### config.mk
export PLATFORM = asap7
export DESIGN_NAME = uart_tx_mmio
export DESIGN_NICKNAME = d
export VERILOG_FILES = /design/src/rtl/uart_pkg.sv /design/src/rtl/uart_tx.sv /design/src/rtl/uart_tx_mmio.sv
export SDC_FILE = /design/constraint.sdc
export NUM_CORES = 1
export LEC_CHECK = 0
export BUFFER_PORTS_ARGS = -buffer_cell BUFx2_ASAP7_75t_R
export CORE_ASPECT_RATIO = 2
export CORE_MARGIN = 1.2
export CORE_UTILIZATION = 40
export CORNER = BC
export DETAILED_ROUTE_END_ITERATION = 7
export PLACE_DENSITY = 0.62
export SLEW_MARGIN = 25
export SYNTH_ARGS = -nofsm -noshare
export SYNTH_HDL_FRONTEND = slang
export SYNTH_SLANG_ARGS = --single-unit
### constraint.sdc
# times in ps, capacitances in fF
create_clock -name clk_i -period 260 [get_ports clk_i]
set_input_delay 13 -clock clk_i [delete_from_list [all_inputs] [get_ports clk_i]]
set_output_delay 13 -clock clk_i [all_outputs]
set_load 10 [all_outputs]
### src/rtl/uart_pkg.sv
// Shared constants and types for the memory-mapped UART transmitter.
// Register offsets are relative to the peripheral's base address.
package uart_pkg;

  localparam logic [2:0] TXDATA_OFS = 3'h0;
  localparam logic [2:0] STATUS_OFS = 3'h4;

  localparam int unsigned StatusFullBit  = 0;
  localparam int unsigned StatusEmptyBit = 1;
  localparam int unsigned StatusBusyBit  = 2;
  localparam int unsigned StatusCountLsb = 8;

  typedef enum logic [1:0] {
    StIdle,
    StStart,
    StData,
    StStop
  } tx_state_e;

endpackage

### src/rtl/uart_tx.sv
// 8N1 serializer with a valid/ready byte input. Frames run back to back when a byte
// is offered during the last cycle of the stop bit.
module uart_tx
  import uart_pkg::*;
#(
  parameter int unsigned ClksPerBit = 104
) (
  input  logic       clk_i,
  input  logic       reset_i,
  input  logic       valid_i,
  input  logic [7:0] data_i,
  output logic       ready_o,
  output logic       tx_o,
  output logic       busy_o
);

  localparam int unsigned CntW = (ClksPerBit > 1) ? $clog2(ClksPerBit) : 1;
  localparam logic [CntW-1:0] CntMax = CntW'(ClksPerBit - 1);

  tx_state_e       state_q;
  logic [CntW-1:0] cnt_q;
  logic [2:0]      idx_q;
  logic [7:0]      shift_q;
  logic            tx_q;
  logic            bit_done;

  assign bit_done = (cnt_q == CntMax);
  // A byte is taken either from idle or in the final cycle of a stop bit.
  assign ready_o  = (state_q == StIdle) || ((state_q == StStop) && bit_done);
  assign busy_o   = (state_q != StIdle);
  assign tx_o     = tx_q;

  always_ff @(posedge clk_i) begin
    if (reset_i) begin
      state_q <= StIdle;
      cnt_q   <= '0;
      idx_q   <= '0;
      shift_q <= '0;
      tx_q    <= 1'b1;
    end else begin
      if (state_q == StIdle || bit_done) begin
        cnt_q <= '0;
      end else begin
        cnt_q <= cnt_q + 1'b1;
      end

      unique case (state_q)
        StIdle: begin
          tx_q <= 1'b1;
          if (valid_i) begin
            shift_q <= data_i;
            tx_q    <= 1'b0;
            state_q <= StStart;
          end
        end
        StStart: begin
          if (bit_done) begin
            tx_q    <= shift_q[0];
            shift_q <= shift_q >> 1;
            idx_q   <= '0;
            state_q <= StData;
          end
        end
        StData: begin
          if (bit_done) begin
            if (idx_q == 3'd7) begin
              tx_q    <= 1'b1;
              state_q <= StStop;
            end else begin
              tx_q    <= shift_q[0];
              shift_q <= shift_q >> 1;
              idx_q   <= idx_q + 3'd1;
            end
          end
        end
        StStop: begin
          if (bit_done) begin
            if (valid_i) begin
              shift_q <= data_i;
              tx_q    <= 1'b0;
              state_q <= StStart;
            end else begin
              state_q <= StIdle;
            end
          end
        end
        default: begin
          tx_q    <= 1'b1;
          state_q <= StIdle;
        end
      endcase
    end
  end

endmodule

### src/rtl/uart_tx_mmio.sv
// picorv32 native-bus UART transmitter: TXDATA push register, STATUS poll register,
// a circular TX FIFO and the 8N1 serializer.
module uart_tx_mmio
  import uart_pkg::*;
#(
  parameter int unsigned ClkFreq   = 12000000,
  parameter int unsigned BaudRate  = 115200,
  parameter logic [31:0] BaseAddr  = 32'h0000_1000,
  parameter int unsigned FifoDepth = 16
) (
  input  logic        clk_i,
  input  logic        reset_i,
  input  logic        mem_valid_i,
  input  logic [31:0] mem_addr_i,
  input  logic [31:0] mem_wdata_i,
  input  logic [3:0]  mem_wstrb_i,
  output logic        sel_o,
  output logic [31:0] mem_rdata_o,
  output logic        mem_ready_o,
  output logic        tx_o
);

  localparam int unsigned AW         = $clog2(FifoDepth);
  localparam int unsigned ClksPerBit = ClkFreq / BaudRate;

  logic [AW:0]   wptr_q, rptr_q;
  logic [7:0]    fifo_q [FifoDepth];
  logic          mem_ready_q;
  logic [31:0]   mem_rdata_q, mem_rdata_d;

  logic [31:0]   offset;
  logic [2:0]    reg_ofs;
  logic          is_write, is_status, push_req;
  logic          fifo_full, fifo_empty;
  logic [AW:0]   fifo_count;
  logic          tx_ready, tx_busy;
  logic          req, accept, push, pop;
  logic [31:0]   status;
  logic          unused;

  // Unsigned subtraction makes any address below BaseAddr wrap far out of range.
  assign offset    = mem_addr_i - BaseAddr;
  assign sel_o     = (offset < 32'd8);
  assign reg_ofs   = {offset[2], 2'b00};
  assign is_write  = |mem_wstrb_i;
  assign is_status = (reg_ofs == STATUS_OFS);
  assign push_req  = is_write && (reg_ofs == TXDATA_OFS) && mem_wstrb_i[0];
  assign unused    = ^{offset[31:3], offset[1:0], mem_wdata_i[31:8], mem_wstrb_i[3:1]};

  assign fifo_empty = (wptr_q == rptr_q);
  assign fifo_full  = (wptr_q[AW] != rptr_q[AW]) && (wptr_q[AW-1:0] == rptr_q[AW-1:0]);
  assign fifo_count = wptr_q - rptr_q;

  assign pop    = tx_ready && !fifo_empty;
  assign req    = mem_valid_i && sel_o && !mem_ready_q;
  // A full FIFO stalls the push unless the serializer frees a slot this very cycle.
  assign accept = req && !(push_req && fifo_full && !pop);
  assign push   = accept && push_req;

  always_comb begin
    status                               = '0;
    status[StatusFullBit]                = fifo_full;
    status[StatusEmptyBit]               = fifo_empty;
    status[StatusBusyBit]                = tx_busy;
    status[StatusCountLsb +: 8]          = 8'(fifo_count);
  end

  always_comb begin
    mem_rdata_d = '0;
    if (accept && !is_write && is_status) begin
      mem_rdata_d = status;
    end
  end

  always_ff @(posedge clk_i) begin
    if (reset_i) begin
      wptr_q      <= '0;
      rptr_q      <= '0;
      mem_ready_q <= 1'b0;
      mem_rdata_q <= '0;
    end else begin
      mem_ready_q <= accept;
      mem_rdata_q <= mem_rdata_d;
      if (push) begin
        wptr_q <= wptr_q + 1'b1;
      end
      if (pop) begin
        rptr_q <= rptr_q + 1'b1;
      end
    end
  end

  always_ff @(posedge clk_i) begin
    if (push) begin
      fifo_q[wptr_q[AW-1:0]] <= mem_wdata_i[7:0];
    end
  end

  assign mem_ready_o = mem_ready_q;
  assign mem_rdata_o = mem_rdata_q;

  uart_tx #(
    .ClksPerBit(ClksPerBit)
  ) u_uart_tx (
    .clk_i  (clk_i),
    .reset_i(reset_i),
    .valid_i(!fifo_empty),
    .data_i (fifo_q[rptr_q[AW-1:0]]),
    .ready_o(tx_ready),
    .tx_o   (tx_o),
    .busy_o (tx_busy)
  );

endmodule

### asap7_excerpts/config.mk
# Excerpt of asap7/config.mk
# A value set with ?= is a default, which the design's own settings replace.
export DONT_USE_CELLS          = *x1p*_ASAP7* *xp*_ASAP7*
export DONT_USE_CELLS          += SDF* ICG*
export MIN_ROUTING_LAYER       ?= M2
export MIN_CLK_ROUTING_LAYER   ?= M4
export MAX_ROUTING_LAYER       ?= M7
### asap7_excerpts/tech.lef
# Excerpt of asap7/lef/asap7_tech_1x_201209.lef
LAYER M2
  TYPE ROUTING ;
  DIRECTION HORIZONTAL ;
  WIDTH 0.018 ;
  PITCH 0.045 0.036 ;
END M2
LAYER M3
  TYPE ROUTING ;
  DIRECTION VERTICAL ;
  PITCH 0.036 ;
  WIDTH 0.018 ;
END M3
LAYER M4
  TYPE ROUTING ;
  DIRECTION HORIZONTAL ;
  PITCH 0.048 ;
  WIDTH 0.024 ;
END M4
LAYER M5
  TYPE ROUTING ;
  DIRECTION VERTICAL ;
  PITCH 0.048 ;
  WIDTH 0.024 ;
END M5
LAYER M6
  TYPE ROUTING ;
  DIRECTION HORIZONTAL ;
  PITCH 0.064 ;
  WIDTH 0.032 ;
END M6
LAYER M7
  TYPE ROUTING ;
  DIRECTION VERTICAL ;
  PITCH 0.064 ;
  WIDTH 0.032 ;
  TYPE ROUTING ;
  DIRECTION VERTICAL ;
END M7
# Excerpt of asap7/lef/asap7sc7p5t_28_R_1x_220121a.lef
SITE asap7sc7p5t
  CLASS CORE ;
  SIZE 0.054 BY 0.270 ;
END asap7sc7p5t
### asap7_excerpts/setRC.tcl
# Excerpt of asap7/setRC.tcl
# kohm/um and fF/um, for estimates until the routed wires are extracted.
set_layer_rc -layer M2 -resistance 4.62311E-02 -capacitance 1.84542E-01
set_layer_rc -layer M3 -resistance 3.63251E-02 -capacitance 1.53955E-01
set_layer_rc -layer M4 -resistance 2.03083E-02 -capacitance 1.89434E-01
set_layer_rc -layer M5 -resistance 1.93005E-02 -capacitance 1.71593E-01
set_layer_rc -layer M6 -resistance 1.18619E-02 -capacitance 1.76146E-01
set_layer_rc -layer M7 -resistance 1.25311E-02 -capacitance 1.47030E-01
set_wire_rc -signal -resistance 3.23151E-02 -capacitance 1.73323E-01
set_wire_rc -clock -resistance 5.13971E-02 -capacitance 1.44549E-01
### asap7_excerpts/cells.lib
/* An excerpt, not the whole library; the values are those that the flow read. Cells: for some kinds
   of gate, the type with the most total area after synthesis (run 1). It also covers part of the
   worst setup path after layout (run 1). Delay tables are given for some arcs of that path, cut to
   the rows and columns near its slews and loads. The other tables are samples, cut to their first
   index points. Units and nominal conditions, the same in each file, are given once. Other cells,
   attributes and tables are omitted. */
/* asap7/lib/NLDM/asap7sc7p5t_INVBUF_RVT_FF_nldm_220122.lib.gz */
library (asap7sc7p5t_INVBUF_RVT_FF_nldm_211120) {
  delay_model : table_lookup;
  capacitive_load_unit (1,ff);
  leakage_power_unit : "1pW";
  time_unit : "1ps";
  voltage_unit : "1V";
  nom_temperature : 0;
  nom_voltage : 0.77;
  operating_conditions (PVT_0P77V_0C) {
    process : 1;
    temperature : 0;
    voltage : 0.77;
  }
  lu_table_template (delay_template_7x7_x1) {
    variable_1 : input_net_transition;
    variable_2 : total_output_net_capacitance;
  }
  cell (BUFx6f_ASAP7_75t_R) {
    area : 0.1458;
    pin (Y) {
      direction : output;
      function : "A";
      timing () {
        related_pin : "A";
        timing_sense : positive_unate;
        timing_type : combinational;
        cell_fall (delay_template_7x7_x1) {
          index_1 ("10, 20");
          index_2 ("11.52, 23.04");
          values ( \
            "17.745, 22.5971", \
            "20.795, 25.6444" \
          );
        }
      }
    }
    pin (A) {
      direction : input;
      capacitance : 1.33316;
    }
  }
}
/* asap7/lib/NLDM/asap7sc7p5t_OA_RVT_FF_nldm_211120.lib.gz */
library (asap7sc7p5t_OA_RVT_FF_nldm_211120) {
  cell (OA21x2_ASAP7_75t_R) {
    area : 0.10206;
    leakage_power () {
      value : 118.393;
    }
    pin (Y) {
      direction : output;
      function : "(A1 * B) + (A2 * B)";
    }
    pin (A1) {
      direction : input;
      capacitance : 0.618357;
    }
    pin (A2) {
      direction : input;
      capacitance : 0.64849;
    }
    pin (B) {
      direction : input;
      capacitance : 0.636321;
    }
  }
}
/* asap7/lib/NLDM/asap7sc7p5t_SIMPLE_RVT_FF_nldm_211120.lib.gz */
library (asap7sc7p5t_SIMPLE_RVT_FF_nldm_250407) {
  lu_table_template (delay_template_7x7) {
    variable_1 : input_net_transition;
    variable_2 : total_output_net_capacitance;
  }
  cell (AND3x1_ASAP7_75t_R) {
    area : 0.08748;
    pin (Y) {
      direction : output;
      function : "(A * B * C)";
      timing () {
        related_pin : "A";
        timing_sense : positive_unate;
        timing_type : combinational;
        cell_fall (delay_template_7x7) {
          index_1 ("5, 10, 20, 40");
          index_2 ("2.88, 5.76");
          values ( \
            "15.6693, 22.3972", \
            "17.2888, 24.019", \
            "19.8274, 26.5819", \
            "23.245, 30.0465" \
          );
        }
      }
    }
    pin (A) {
      direction : input;
      capacitance : 0.653322;
    }
    pin (B) {
      direction : input;
      capacitance : 0.612447;
    }
    pin (C) {
      direction : input;
      capacitance : 0.645417;
    }
  }
  cell (NAND2x1_ASAP7_75t_R) {
    area : 0.08748;
    cell_leakage_power : 73.0228;
    leakage_power () {
      value : 73.0228;
    }
    pin (Y) {
      direction : output;
      function : "(!A) + (!B)";
    }
    pin (A) {
      direction : input;
      capacitance : 1.07898;
    }
    pin (B) {
      direction : input;
      capacitance : 1.08055;
    }
  }
  cell (OR5x1_ASAP7_75t_R) {
    area : 0.11664;
    pin (Y) {
      direction : output;
      function : "(A) + (B) + (C) + (D) + (E)";
      timing () {
        related_pin : "B";
        timing_sense : positive_unate;
        timing_type : combinational;
        cell_fall (delay_template_7x7) {
          index_1 ("10, 20");
          index_2 ("0.72, 1.44, 2.88");
          values ( \
            "28.5754, 31.7457, 36.8997", \
            "30.6456, 33.8186, 38.9584" \
          );
        }
      }
    }
    pin (A) {
      direction : input;
      capacitance : 0.56734;
    }
    pin (B) {
      direction : input;
      capacitance : 0.522478;
    }
    pin (C) {
      direction : input;
      capacitance : 0.520474;
    }
    pin (D) {
      direction : input;
      capacitance : 0.52088;
    }
    pin (E) {
      direction : input;
      capacitance : 0.561649;
    }
  }
}
/* asap7/lib/NLDM/asap7sc7p5t_SEQ_RVT_FF_nldm_220123.lib */
library (asap7sc7p5t_SEQ_RVT_FF_nldm_220123) {
  lu_table_template (delay_template_7x7) {
    variable_1 : input_net_transition;
    variable_2 : total_output_net_capacitance;
  }
  power_lut_template (passive_power_template_7x1) {
    variable_1 : input_transition_time;
  }
  cell (DFFHQNx1_ASAP7_75t_R) {
    area : 0.2916;
    leakage_power () {
      value : 150.698;
    }
    pin (QN) {
      direction : output;
      function : "IQN";
      timing () {
        related_pin : "CLK";
        timing_sense : non_unate;
        timing_type : rising_edge;
        cell_fall (delay_template_7x7) {
          index_1 ("10, 20, 40");
          index_2 ("1.44, 2.88");
          values ( \
            "37.3171, 43.095", \
            "40.0331, 45.8049", \
            "43.9543, 49.7248" \
          );
        }
      }
    }
    pin (CLK) {
      direction : input;
      capacitance : 0.52201;
      internal_power () {
        when : "(!D * !QN)";
        fall_power (passive_power_template_7x1) {
          index_1 ("5, 10");
          values ( \
            "0.729938, 0.724046" \
          );
        }
      }
    }
    pin (D) {
      direction : input;
      capacitance : 0.62135;
    }
    ff (IQN,IQNN) {
      clocked_on : "CLK";
      next_state : "!D";
    }
  }
}
The excerpt's cells in the synthesized netlist (run 1) --
Instances and area:
- DFFHQNx1 | number 172, area of all instances 50.155 um^2
- NAND2x1 | number 215, area of all instances 18.808 um^2
- OA21x2 | number 132, area of all instances 13.472 um^2
- OR5x1 | number 24, area of all instances 2.799 um^2
- AND3x1 | number 17, area of all instances 1.487 um^2
- BUFx6f | number 9, area of all instances 1.312 um^2
- other types (30) | number 404, area of all instances 36.946 um^2
- total | number 973, area of all instances 124.980 um^2

Slew, load and delay along the final worst setup path (run 1) --
With extracted wires. A load is pins plus wire; the timer also models wire resistance, so a delay can differ from the table's value at that load.
Start of the path: kind register -> register, launch clock arrival 62.4 ps
Arcs:
- DFFHQNx1 | pins CLK->QN, edge in and out rise->fall, input wire delay 0.0 ps, input slew 11.6 ps, output load 2.17 fF, arc delay 40.6 ps
- OR3x2 | pins A->Y, edge in and out fall->fall, input wire delay 0.1 ps, input slew 21.6 ps, output load 1.42 fF, arc delay 27.1 ps
- OR5x1 | pins C->Y, edge in and out fall->fall, input wire delay 0.2 ps, input slew 10.0 ps, output load 1.58 fF, arc delay 34.3 ps
- AND3x1 | pins A->Y, edge in and out fall->fall, input wire delay 0.1 ps, input slew 16.3 ps, output load 5.69 fF, arc delay 24.7 ps
- BUFx3 | pins A->Y, edge in and out fall->fall, input wire delay 1.0 ps, input slew 32.4 ps, output load 5.71 fF, arc delay 24.0 ps
- OR5x1 | pins B->Y, edge in and out fall->fall, input wire delay 0.4 ps, input slew 13.7 ps, output load 1.40 fF, arc delay 32.3 ps
- BUFx6f | pins A->Y, edge in and out fall->fall, input wire delay 0.1 ps, input slew 15.5 ps, output load 17.70 fF, arc delay 17.8 ps
- NAND2x1 | pins B->Y, edge in and out fall->rise, input wire delay 8.5 ps, input slew 33.1 ps, output load 0.72 fF, arc delay 12.2 ps
- OA21x2 | pins B->Y, edge in and out rise->rise, input wire delay 0.1 ps, input slew 13.2 ps, output load 0.68 fF, arc delay 16.4 ps
End of the path: arrival 302.2 ps, data required time 310.0 ps, slack 7.8 ps

==> results of run 1 <==
## power breakdown
group / internal [uW] / switching (uW) / leakage (uW)
registers: 1060 / 23.8 / 0.0231
clock network: 944 / 473 / 0.00900
logic: 302 / 312 / 0.0714
total: 2310 / 809 / 0.103
## through the flow
step	std cells	worst slack, ps	utilization	hold WS (ps)	area [um^2]
2_1_floorplan	996	0.5647	-	18.57	126.1
3_3_place_gp	1180	12.28	0.4237	31.73	130.7
3_5_place_dp	1180	10.82	0.4237	32.32	130.7
4_1_cts	1241	10.62	0.4611	0.9239	142.2
5_1_grt	1241	1.745	0.4611	0.3472	142.2
6_report	1241	7.821	0.4611	1.748	142.2
## registers in the layout, indices dropped and copies added, names as in the netlist, named ones only
register / flops
rptr_q: 5
fifo_q: 128
mem_rdata_o: 8
u_uart_tx.state_q: 2
u_uart_tx.cnt_q: 7
u_uart_tx.tx_o: 1
u_uart_tx.shift_q: 8
mem_ready_o: 1
wptr_q: 5
u_uart_tx.idx_q: 3
## routing by layer
metal | up-vias | routed length [um]
M1 | 3367 | -
M2 | 4576 | 1052
M3 | 371 | 1206
M4 | 41 | 220
M5 | 0 | 57
M6 | 0 | 0
M7 | - | 0
## cell type report
class / count / area, um^2
clock buffers: 24 / 8.165
clock inverters: 8 / 1.239
inverters: 102 / 4.461
tie cells: 24 / 1.050
flip-flops and latches: 172 / 50.17
well taps: 184 / 5.365
fillers: 1487 / 166.3
multi-input cells: 598 / 60.57
repair buffers: 129 / 11.23
## placed cells by master, fill, tap and decap left out, types with 2 or more instances in the layout
cell and n:
TIELOx1 24, BUFx16f 16, AND2x2 17, INVx3 2
AO32x1 8, OAI21x1 10, AND3x1 17, BUFx6f 20
BUFx2 84, CKINVDCx5p33 2, NOR2x1 8, OA33x2 14
OR5x1 24, XOR2x2 6, NAND2x1 215, OA21x2 132
INVx6 3, AO21x1 15, OR2x2 12, DFFHQNx1 171
OA211x2 66, BUFx24 6, NOR3x1 2, INVx1 102
BUFx3 25, XNOR2x2 10, AND5x1 2, MAJx2 2
OR4x1 13, OR3x1 14, FAx1 2
## how the worst max path moves through the flow
| stage | slack [ps] | start | cells past startpoint | endpoint |
|---|---|---|---|---|
| 2_1_floorplan | 0.6 | u_uart_tx.cnt_q[0] | 9 | fifo_q[4][7] |
| 3_3_place_gp | 12 | u_uart_tx.cnt_q[2] | 8 | fifo_q[1][4] |
| 3_5_place_dp | 11 | u_uart_tx.cnt_q[2] | 8 | fifo_q[1][4] |
| 4_1_cts | 11 | u_uart_tx.cnt_q[2] | 6 | fifo_q[11][7] |
| 5_1_grt | 2 | u_uart_tx.cnt_q[2] | 8 | fifo_q[12][1] |
| 6_report | 8 | u_uart_tx.cnt_q[2] | 8 | fifo_q[0][5] |
## worst max-delay path, cell delays in order (launching register included)
cell	delay, ps
DFFHQNx1	41
OR3x2	27
OR5x1	34
AND3x1	25
BUFx3	24
OR5x1	32
BUFx6f	18
NAND2x1	12
OA21x2	16
## kinds of logic after synthesis
| kind of cell | Yosys count | share of synthesized area |
|---|---|---|
| buf+inv | 202 | 0.1139 |
| other cells | 1 | 0.0003500 |
| flops | 172 | 0.4013 |
| fa+ha+maj | 4 | 0.005366 |
| simple gates | 328 | 0.2390 |
| compound gates | 250 | 0.2196 |
| xor+xnor | 16 | 0.02053 |
==> flow_summary.yaml, run 1 <==
global_routing:
  grt_util_m4: 0.02145
  grt_busiest_layer: "M2"
  grt_pass1_vias: 7750
  grt_pass1_wl_um: 3940
  grt_usage: 0.07528
  grt_use_m3: 0.1458
  grt_max_degree: 48
  grt_overflow: 0
  grt_use_m2: 0.1787
setup_path:
  r2r_setup_slack_ps: 8
  rr_worst_depth: 8
  worst_ep_arrival_time_ps: 302
  cp_max_fo: 16
  start_kind: "flip-flop"
  reg2reg_from: "u_uart_tx.cnt_q[2]"
  critical_path_class: "flip-flop to flip-flop"
  required_ps: 310
  end_kind: "flip-flop"
  rr_endpoint: "fifo_q[0][5]"
routing:
  drt_iter0_drc: 154
  routed_wl_um: 2537
  wl_per_cell_um: 2.044
  first_pass_iters: 4
  vias_per_cell: 6.732
  drc_errors: 0
  num_vias: 8355
  ant_nets: 0
synthesis:
  synth_area_leaders: "DFFHQNx1 (40%), NAND2x1 (15%), OA21x2 (11%), OA211x2 (6.2%), BUFx2 (3.7%)"
  synth_area_um2: 125.0
  ys_warn_count: 1
  synth_common_cells: "NAND2x1 (215), DFFHQNx1 (172), OA21x2 (132), INVx1 (102), OA211x2 (66)"
  synthDominantCellAreaShare: 0.4013
  synth.most_common_cell: "NAND2x1"
  synth_ff_type: "DFFHQNx1"
  syn_inst: 973
  yosysTopAreaCell: "DFFHQNx1"
  async_flop_share: 0
  syn_avg_cell_area_um2: 0.1284
  ys_seq_elements: 172
  yosysUniqueCellTypes: 36
  synth_seq_area_share: 0.4013
hold_path:
  min_path_type: "primary input to flip-flop"
  min_path_cells: 3
  min_to: "fifo_q[10][0]"
  min-delay-start: "mem_wdata_i[0]"
sta:
  maxSlewViolCount: 0
  hold_viol_final: 0
  period_needed_ps: 252.2
  final.setup.tns_ps: 0
  max_freq_ghz: 3.965
  worst_pin_slew_ps: 131.1
  clock-skew-final_ps: 7.986
  rsz0062_at_grt: "no"
  finalCritPeriodShare: 0.9699
  setup_viol: 0
  slew_headroom: 0.5903
floorplanning:
  initial_utilization: 0.4051
  dieArea_um2: 408.1
  core_um2: 308.5
  ios: 106
  row_count: 92
  die_width_um: 14.90
  fp.dieH_um: 27.40
placement:
  place.gp.congestion: 0.5467
  buffer_ports.inserted: 55
  hpwl_um: 1719
power:
  p_leak_uw: 0.1034
  vdd_drop_max_mv: 7.275
  finalPower_uw: 3115
  power.density_nw_per_um2: 21900
outcome:
  status: "finished, final reports clean"
layout:
  synthToLayoutAreaGrowth_pct: 13.81
  diodes: 0
  nets: 1117
  drive_gt1_frac: 0.4030
clock_tree:
  cts_resized: 0
  tritoncts: "built"
  path_clk_slew_ps: 12
  cts_buffers: 17
  ctsHtreeMaxLevel: 4
  cts_setup_buffers: 0
  clock_latency_ps: 63
  clk_path_buf_depth: 2
  clkSinkCount: 172
  cts-root-buf: "BUFx8"
  hold_buffers: 29
flow_run:
  drv_cap: 0
(Power assumes the default switching activity.)
==> run 2, diff against run 1 <==
- CORE_MARGIN: 1.2 -> 0.5
- GPL_ROUTABILITY_DRIVEN: unset -> 0
==> flow_summary.yaml, run 2 (same netlist as run 1, synthesis figures left out) <==
routing:
  num_vias: 8370
  ant_nets: 0
  drt_iter0_drc: 163
  vias_per_cell: 6.745
  wl_per_cell_um: 1.973
  first_pass_iters: 4
  drc_errors: 0
  routed_wl_um: 2448
layout:
  diodes: 0
  stdcell_area_um2: 140.9
  seq_area_um2: 50.17
  nets: 1118
  drive_gt1_frac: 0.4040
  largest_reg_flops: 128
  layout_commonest_cell: "NAND2x1"
  multi_input_area_um2: 60.58
  layoutNonFillerInstCount: 1241
  nFillCells: 1529
  most-common-layout-cells: "NAND2x1 (215), DFFHQNx1 (171), OA21x2 (132)"
  synthToLayoutAreaGrowth_pct: 12.72
setup_path:
  critPathLaunch: "u_uart_tx.cnt_q[2]"
  cpPeakStageDelay_ps: 40
  critical_path_class: "flip-flop to flip-flop"
  crit_slowest_cell: "DFFHQNx1"
  worst-path-buf-inv: 2
  cp.depth: 8
  rr_worst_depth: 8
  crit_chain: "OR3x2 -> OR5x1 -> AND3x2 -> BUFx4f -> OR5x1 -> BUFx6f -> NAND2x1 -> OA21x2"
  cp_common_cell: "OR5x1"
  required_ps: 310
  rr_endpoint: "fifo_q[12][1]"
  end_kind: "flip-flop"
  crit_end: "fifo_q[12][1]"
  worst_ep_arrival_time_ps: 298
  cp_max_fo: 16
  reg2reg_from: "u_uart_tx.cnt_q[2]"
  start_kind: "flip-flop"
  r2r_setup_slack_ps: 11
  cp_top_family: "simple AND/OR/NAND/NOR gates"
power:
  power.switching_uw: 778.3
  power_frac_comb: 0.203
  p_int_uw: 2156
  vdd_drop_max_mv: 7.537
  power.density_nw_per_um2: 20830
  pwr-share-seq: 0.371
  clkPwrFrac: 0.426
  p_leak_uw: 0.1021
  swShare: 0.2653
  finalPower_uw: 2934
global_routing:
  grt_usage: 0.08613
  grt_max_degree: 37
  grt_overflow: 0
  grt_pass1_wl_um: 3800
  grt_pass1_vias: 7740
placement:
  buffer_ports.inserted: 55
  dp_cells: 1180
  postPlaceCellArea_um2: 130.7
  hpwl_um: 1621
clock_tree:
  clkSinkCount: 172
  clock_latency_ps: 64
  clk_path_buf_depth: 2
  cts-root-buf: "BUFx8"
  tritoncts: "built"
  cts_buffers: 17
  ctsHtreeMaxLevel: 4
  path_clk_slew_ps: 11
sta:
  setup_viol: 0
  period_needed_ps: 248.6
  final.setup.tns_ps: 0
  worst_pin_slew_ps: 87.12
  finalCritPeriodShare: 0.9562
  slew_headroom: 0.7278
  hold_viol_final: 0
  rsz0062_at_grt: "no"
  clock-skew-final_ps: 7.762
  maxSlewViolCount: 0
  max_freq_ghz: 4.023
floorplanning:
  die_width_um: 13.50
  dieArea_um2: 350.9
  initial_utilization: 0.4051
  core_um2: 308.5
  fp.dieH_um: 26.00
  row_count: 92
  ios: 106
outcome:
  status: "finished, final reports clean"
flow_run:
  drv_cap: 0
hold_path:
  min_path_type: "primary input to flip-flop"
==> run 2: changes by cell type in the layout (fill, tap and decap cells not counted), moves of 2 or more <==
| cell | before | now |
|---|---|---|
| BUFx12 | 1 | 3 |
| BUFx2 | 84 | 86 |
| BUFx24 | 6 | 2 |
| CKINVDCx5p33 | 2 | 0 |
==> run 2: tightest hold or removal path, stage by stage <==
cell and delay, ps:
BUFx2 10, OR5x1 15, NOR3x1 18, AND2x2 18
==> run 2: how the worst min path moves through the flow <==
stage / start / end / slack, ps / cells past startpoint
finish: mem_wstrb_i[1] / mem_rdata_o[0] / 4 / 4
detailed placement: reset_i / u_uart_tx.idx_q[1] / 34 / 2
floorplan: mem_wdata_i[6] / fifo_q[10][6] / 19 / 1
global route: mem_wdata_i[5] / fifo_q[14][5] / 2 / 4
global placement: reset_i / u_uart_tx.idx_q[1] / 33 / 2
CTS: mem_wdata_i[5] / fifo_q[11][5] / 2 / 4
==> run 2: what timing repair did <==
action,CTS,global route
endpoints found under the setup margin,0,11
hold buffers,30,0
gates resized for setup,0,2
setup buffers,0,0
hold endpoints to repair,143,0
==> run 2: layout make-up <==
cell class | instances | share of cell area
clock buffer | 23 | 0.04937
multi-input combinational | 598 | 0.4300
tie | 24 | 0.007452
inverter | 102 | 0.03167
timing repair buffer | 130 | 0.08000
clock inverter | 8 | 0.007245
sequential | 172 | 0.3561
tap | 184 | 0.03809
==> run 2: per-layer routing <==
| metal | GRT usage | wire length [um] | vias to the layer above |
|---|---|---|---|
| M7 | 0 | 0 | - |
| M6 | 0 | 0 | 0 |
| M5 | 0.02514 | 62 | 0 |
| M4 | 0.01824 | 160 | 59 |
| M3 | 0.1783 | 1235 | 359 |
| M2 | 0.1970 | 989 | 4584 |
| M1 | - | - | 3368 |
==> run 2: power by group through the flow <==
stage | logic (uW) | registers (uW) | clock network (uW)
2_1_floorplan | 513 | 1110 | 0
3_3_place_gp | 586 | 1120 | 0
3_5_place_dp | 588 | 1120 | 0
4_1_cts | 601 | 1090 | 1260
5_1_grt | 623 | 1090 | 1290
6_report | 597 | 1090 | 1250
==> run 2: stage by stage <==
step / hold WS (ps) / util / setup slack, ps
after floorplan: 18.57 / - / 0.5647
after global placement: 32.67 / 0.4235 / 7.164
after detailed placement: 34.09 / 0.4235 / 5.876
after CTS: 1.879 / 0.4565 / 6.240
after global routing: 2.005 / 0.4566 / 5.973
final: 4.197 / 0.4566 / 11.40
==> run 3, diff against run 2 <==
- BUFFER_PORTS_ARGS: -buffer_cell BUFx2_ASAP7_75t_R -> unset
- DONT_BUFFER_PORTS: unset -> 1
- GPL_TIMING_DRIVEN: unset -> 0
- PLACE_DENSITY: 0.62 -> 0.59
==> flow_summary.yaml, run 3 (same netlist as run 1, synthesis figures left out) <==
power:
  p_leak_uw: 0.1091
  power.density_nw_per_um2: 20610
  vdd_drop_max_mv: 7.549
routing:
  routed-wl-m4_um: 217
  ant_nets: 0
  first_pass_iters: 4
  wl_per_cell_um: 2.324
  route.m3.wl_um: 1553
  vias_per_cell: 6.916
  dr.max_layer_used: "M5"
  wl_m2_um: 1099
  routed_wl_um: 2947
  drt_iter0_drc: 260
  num_vias: 8769
  drc_errors: 0
floorplanning:
  core_um2: 308.5
  fp.dieH_um: 26.00
  dieArea_um2: 350.9
  initial_utilization: 0.4051
  die_width_um: 13.50
  ios: 106
  row_count: 92
setup_path:
  critical_path_class: "flip-flop to flip-flop"
  cp.depth: 9
  r2r_setup_slack_ps: 4
  cp_max_fo: 10
  worst_ep_arrival_time_ps: 304
  cpPeakStageDelay_ps: 38
  start_kind: "flip-flop"
  cp_top_family: "simple AND/OR/NAND/NOR gates"
  worst-path-buf-inv: 3
  end_kind: "flip-flop"
  required_ps: 308
  crit_slowest_cell: "DFFHQNx1"
  rr_worst_depth: 9
  rr_endpoint: "fifo_q[13][6]"
  reg2reg_from: "u_uart_tx.cnt_q[2]"
  crit_chain: "OR3x2 -> OR5x1 -> AND3x2 -> BUFx4f -> OR5x1 -> BUFx3 -> BUFx4f -> NAND2x1 -> OA21x2"
layout:
  diodes: 0
  nFillCells: 1582
  drive_gt1_frac: 0.4207
  layout_commonest_cell: "NAND2x1"
  final_core_util: 0.4668
  nets: 1145
  layoutNonFillerInstCount: 1268
  most-common-layout-cells: "NAND2x1 (215), DFFHQNx1 (169), OA21x2 (132)"
  largest_reg_flops: 128
  synthToLayoutAreaGrowth_pct: 15.22
global_routing:
  grt_overflow: 0
  grt_pass1_vias: 8062
  grt_max_degree: 17
  grt_pass1_wl_um: 4373
  grt_usage: 0.1037
sta:
  maxSlewViolCount: 0
  worst_pin_slew_ps: 73.98
  max_freq_ghz: 3.906
  hold_viol_final: 0
  slew_headroom: 0.7688
  rsz0062_at_grt: "yes"
  setup_viol: 0
  clock-skew-final_ps: 8.695
  period_needed_ps: 256.0
  finalCritPeriodShare: 0.9848
clock_tree:
  tritoncts: "built"
  path_clk_slew_ps: 12
  clk_path_buf_depth: 2
  ctsHtreeMaxLevel: 4
  cts-root-buf: "BUFx8"
  clkSinkCount: 172
  clock_latency_ps: 63
  cts_buffers: 17
placement:
  buffer_ports.inserted: 0
  dp_cells: 1180
  hpwl_um: 2116
flow_run:
  drv_cap: 0
hold_path:
  min_path_cells: 4
  min_path_type: "primary input to flip-flop"
  min-delay-start: "mem_wdata_i[5]"
  min_to: "fifo_q[11][5]"
outcome:
  status: "finished, final reports clean"
run 3: changes by cell type in the layout (fill, tap and decap cells not counted), sizes merged:
cell  previous run  this run
BUF            153       183
INV            109       106
run 3: cell type report:
cell class	instances	area [um^2]	share of cell area
Buffer	96	9.739	0.06763
Clock buffer	26	7.188	0.04991
Clock inverter	5	0.6707	0.004657
Inverter	102	4.461	0.03098
Multi-Input combinational cell	598	60.58	0.4207
Sequential cell	172	50.20	0.3486
Tap cell	184	5.365	0.03726
Tie cell	24	1.050	0.007290
Timing Repair Buffer	61	4.753	0.03301
run 3: layer usage:
| metal | up-vias | track usage |
|---|---|---|
| M3 | 445 | 0.2221 |
| M2 | 4847 | 0.2290 |
| M7 | - | 0 |
| M4 | 55 | 0.02111 |
| M6 | 0 | 0 |
| M1 | 3422 | - |
| M5 | 0 | 0.02975 |
run 3: how the worst max path moves through the flow:
stage | startpoint | endpoint | slack [ps]
finish | u_uart_tx.cnt_q[2] | fifo_q[13][6] | 4
global route | rptr_q[0] | fifo_q[11][1] | -2
CTS | wptr_q[2] | fifo_q[11][1] | 0.1
detailed placement | u_uart_tx.cnt_q[0] | fifo_q[12][1] | -25
global placement | u_uart_tx.cnt_q[0] | fifo_q[12][0] | -23
floorplan | u_uart_tx.cnt_q[0] | fifo_q[4][7] | 0.6
run 3: repair_timing:
item / 4_1_cts / 5_1_grt
pin swaps: 3 / 1
hold buffers: 42 / 1
cloned: 0 / 1
hold endpoints to repair: 146 / 1
endpoints found under the setup margin: 106 / 23
gates resized for setup: 5 / 5
setup buffers: 8 / 9
run 3: where the power goes:
part,switching (uW),internal (uW),total [uW]
logic,333,310,644
registers,25.5,1060,1090
clock network,443,795,1240
run 3: worst register-to-register path, stage by stage (launching register included):
cell and delay (ps):
DFFHQNx1 38, OR3x2 28, OR5x1 37, AND3x2 19
BUFx4f 18, OR5x1 34, BUFx3 22, BUFx4f 22
NAND2x1 11, OA21x2 16
run 3: per-stage QoR:
stage / total power, uW / area (um^2) / hold WS [ps] / setup slack, ps / TNS, ps
floorplan: 1628 / 126.1 / 18.57 / 0.5647 / 0
global placement: 1722 / 131.5 / 18.98 / -23.49 / -884.9
detailed placement: 1722 / 131.5 / 19.03 / -24.63 / -1004
CTS: 2976 / 143.1 / 0.1926 / 0.1417 / 0
global route: 3028 / 144.0 / 0.3070 / -1.845 / -10.60
finish: 2968 / 144.0 / 0.06731 / 3.956 / 0
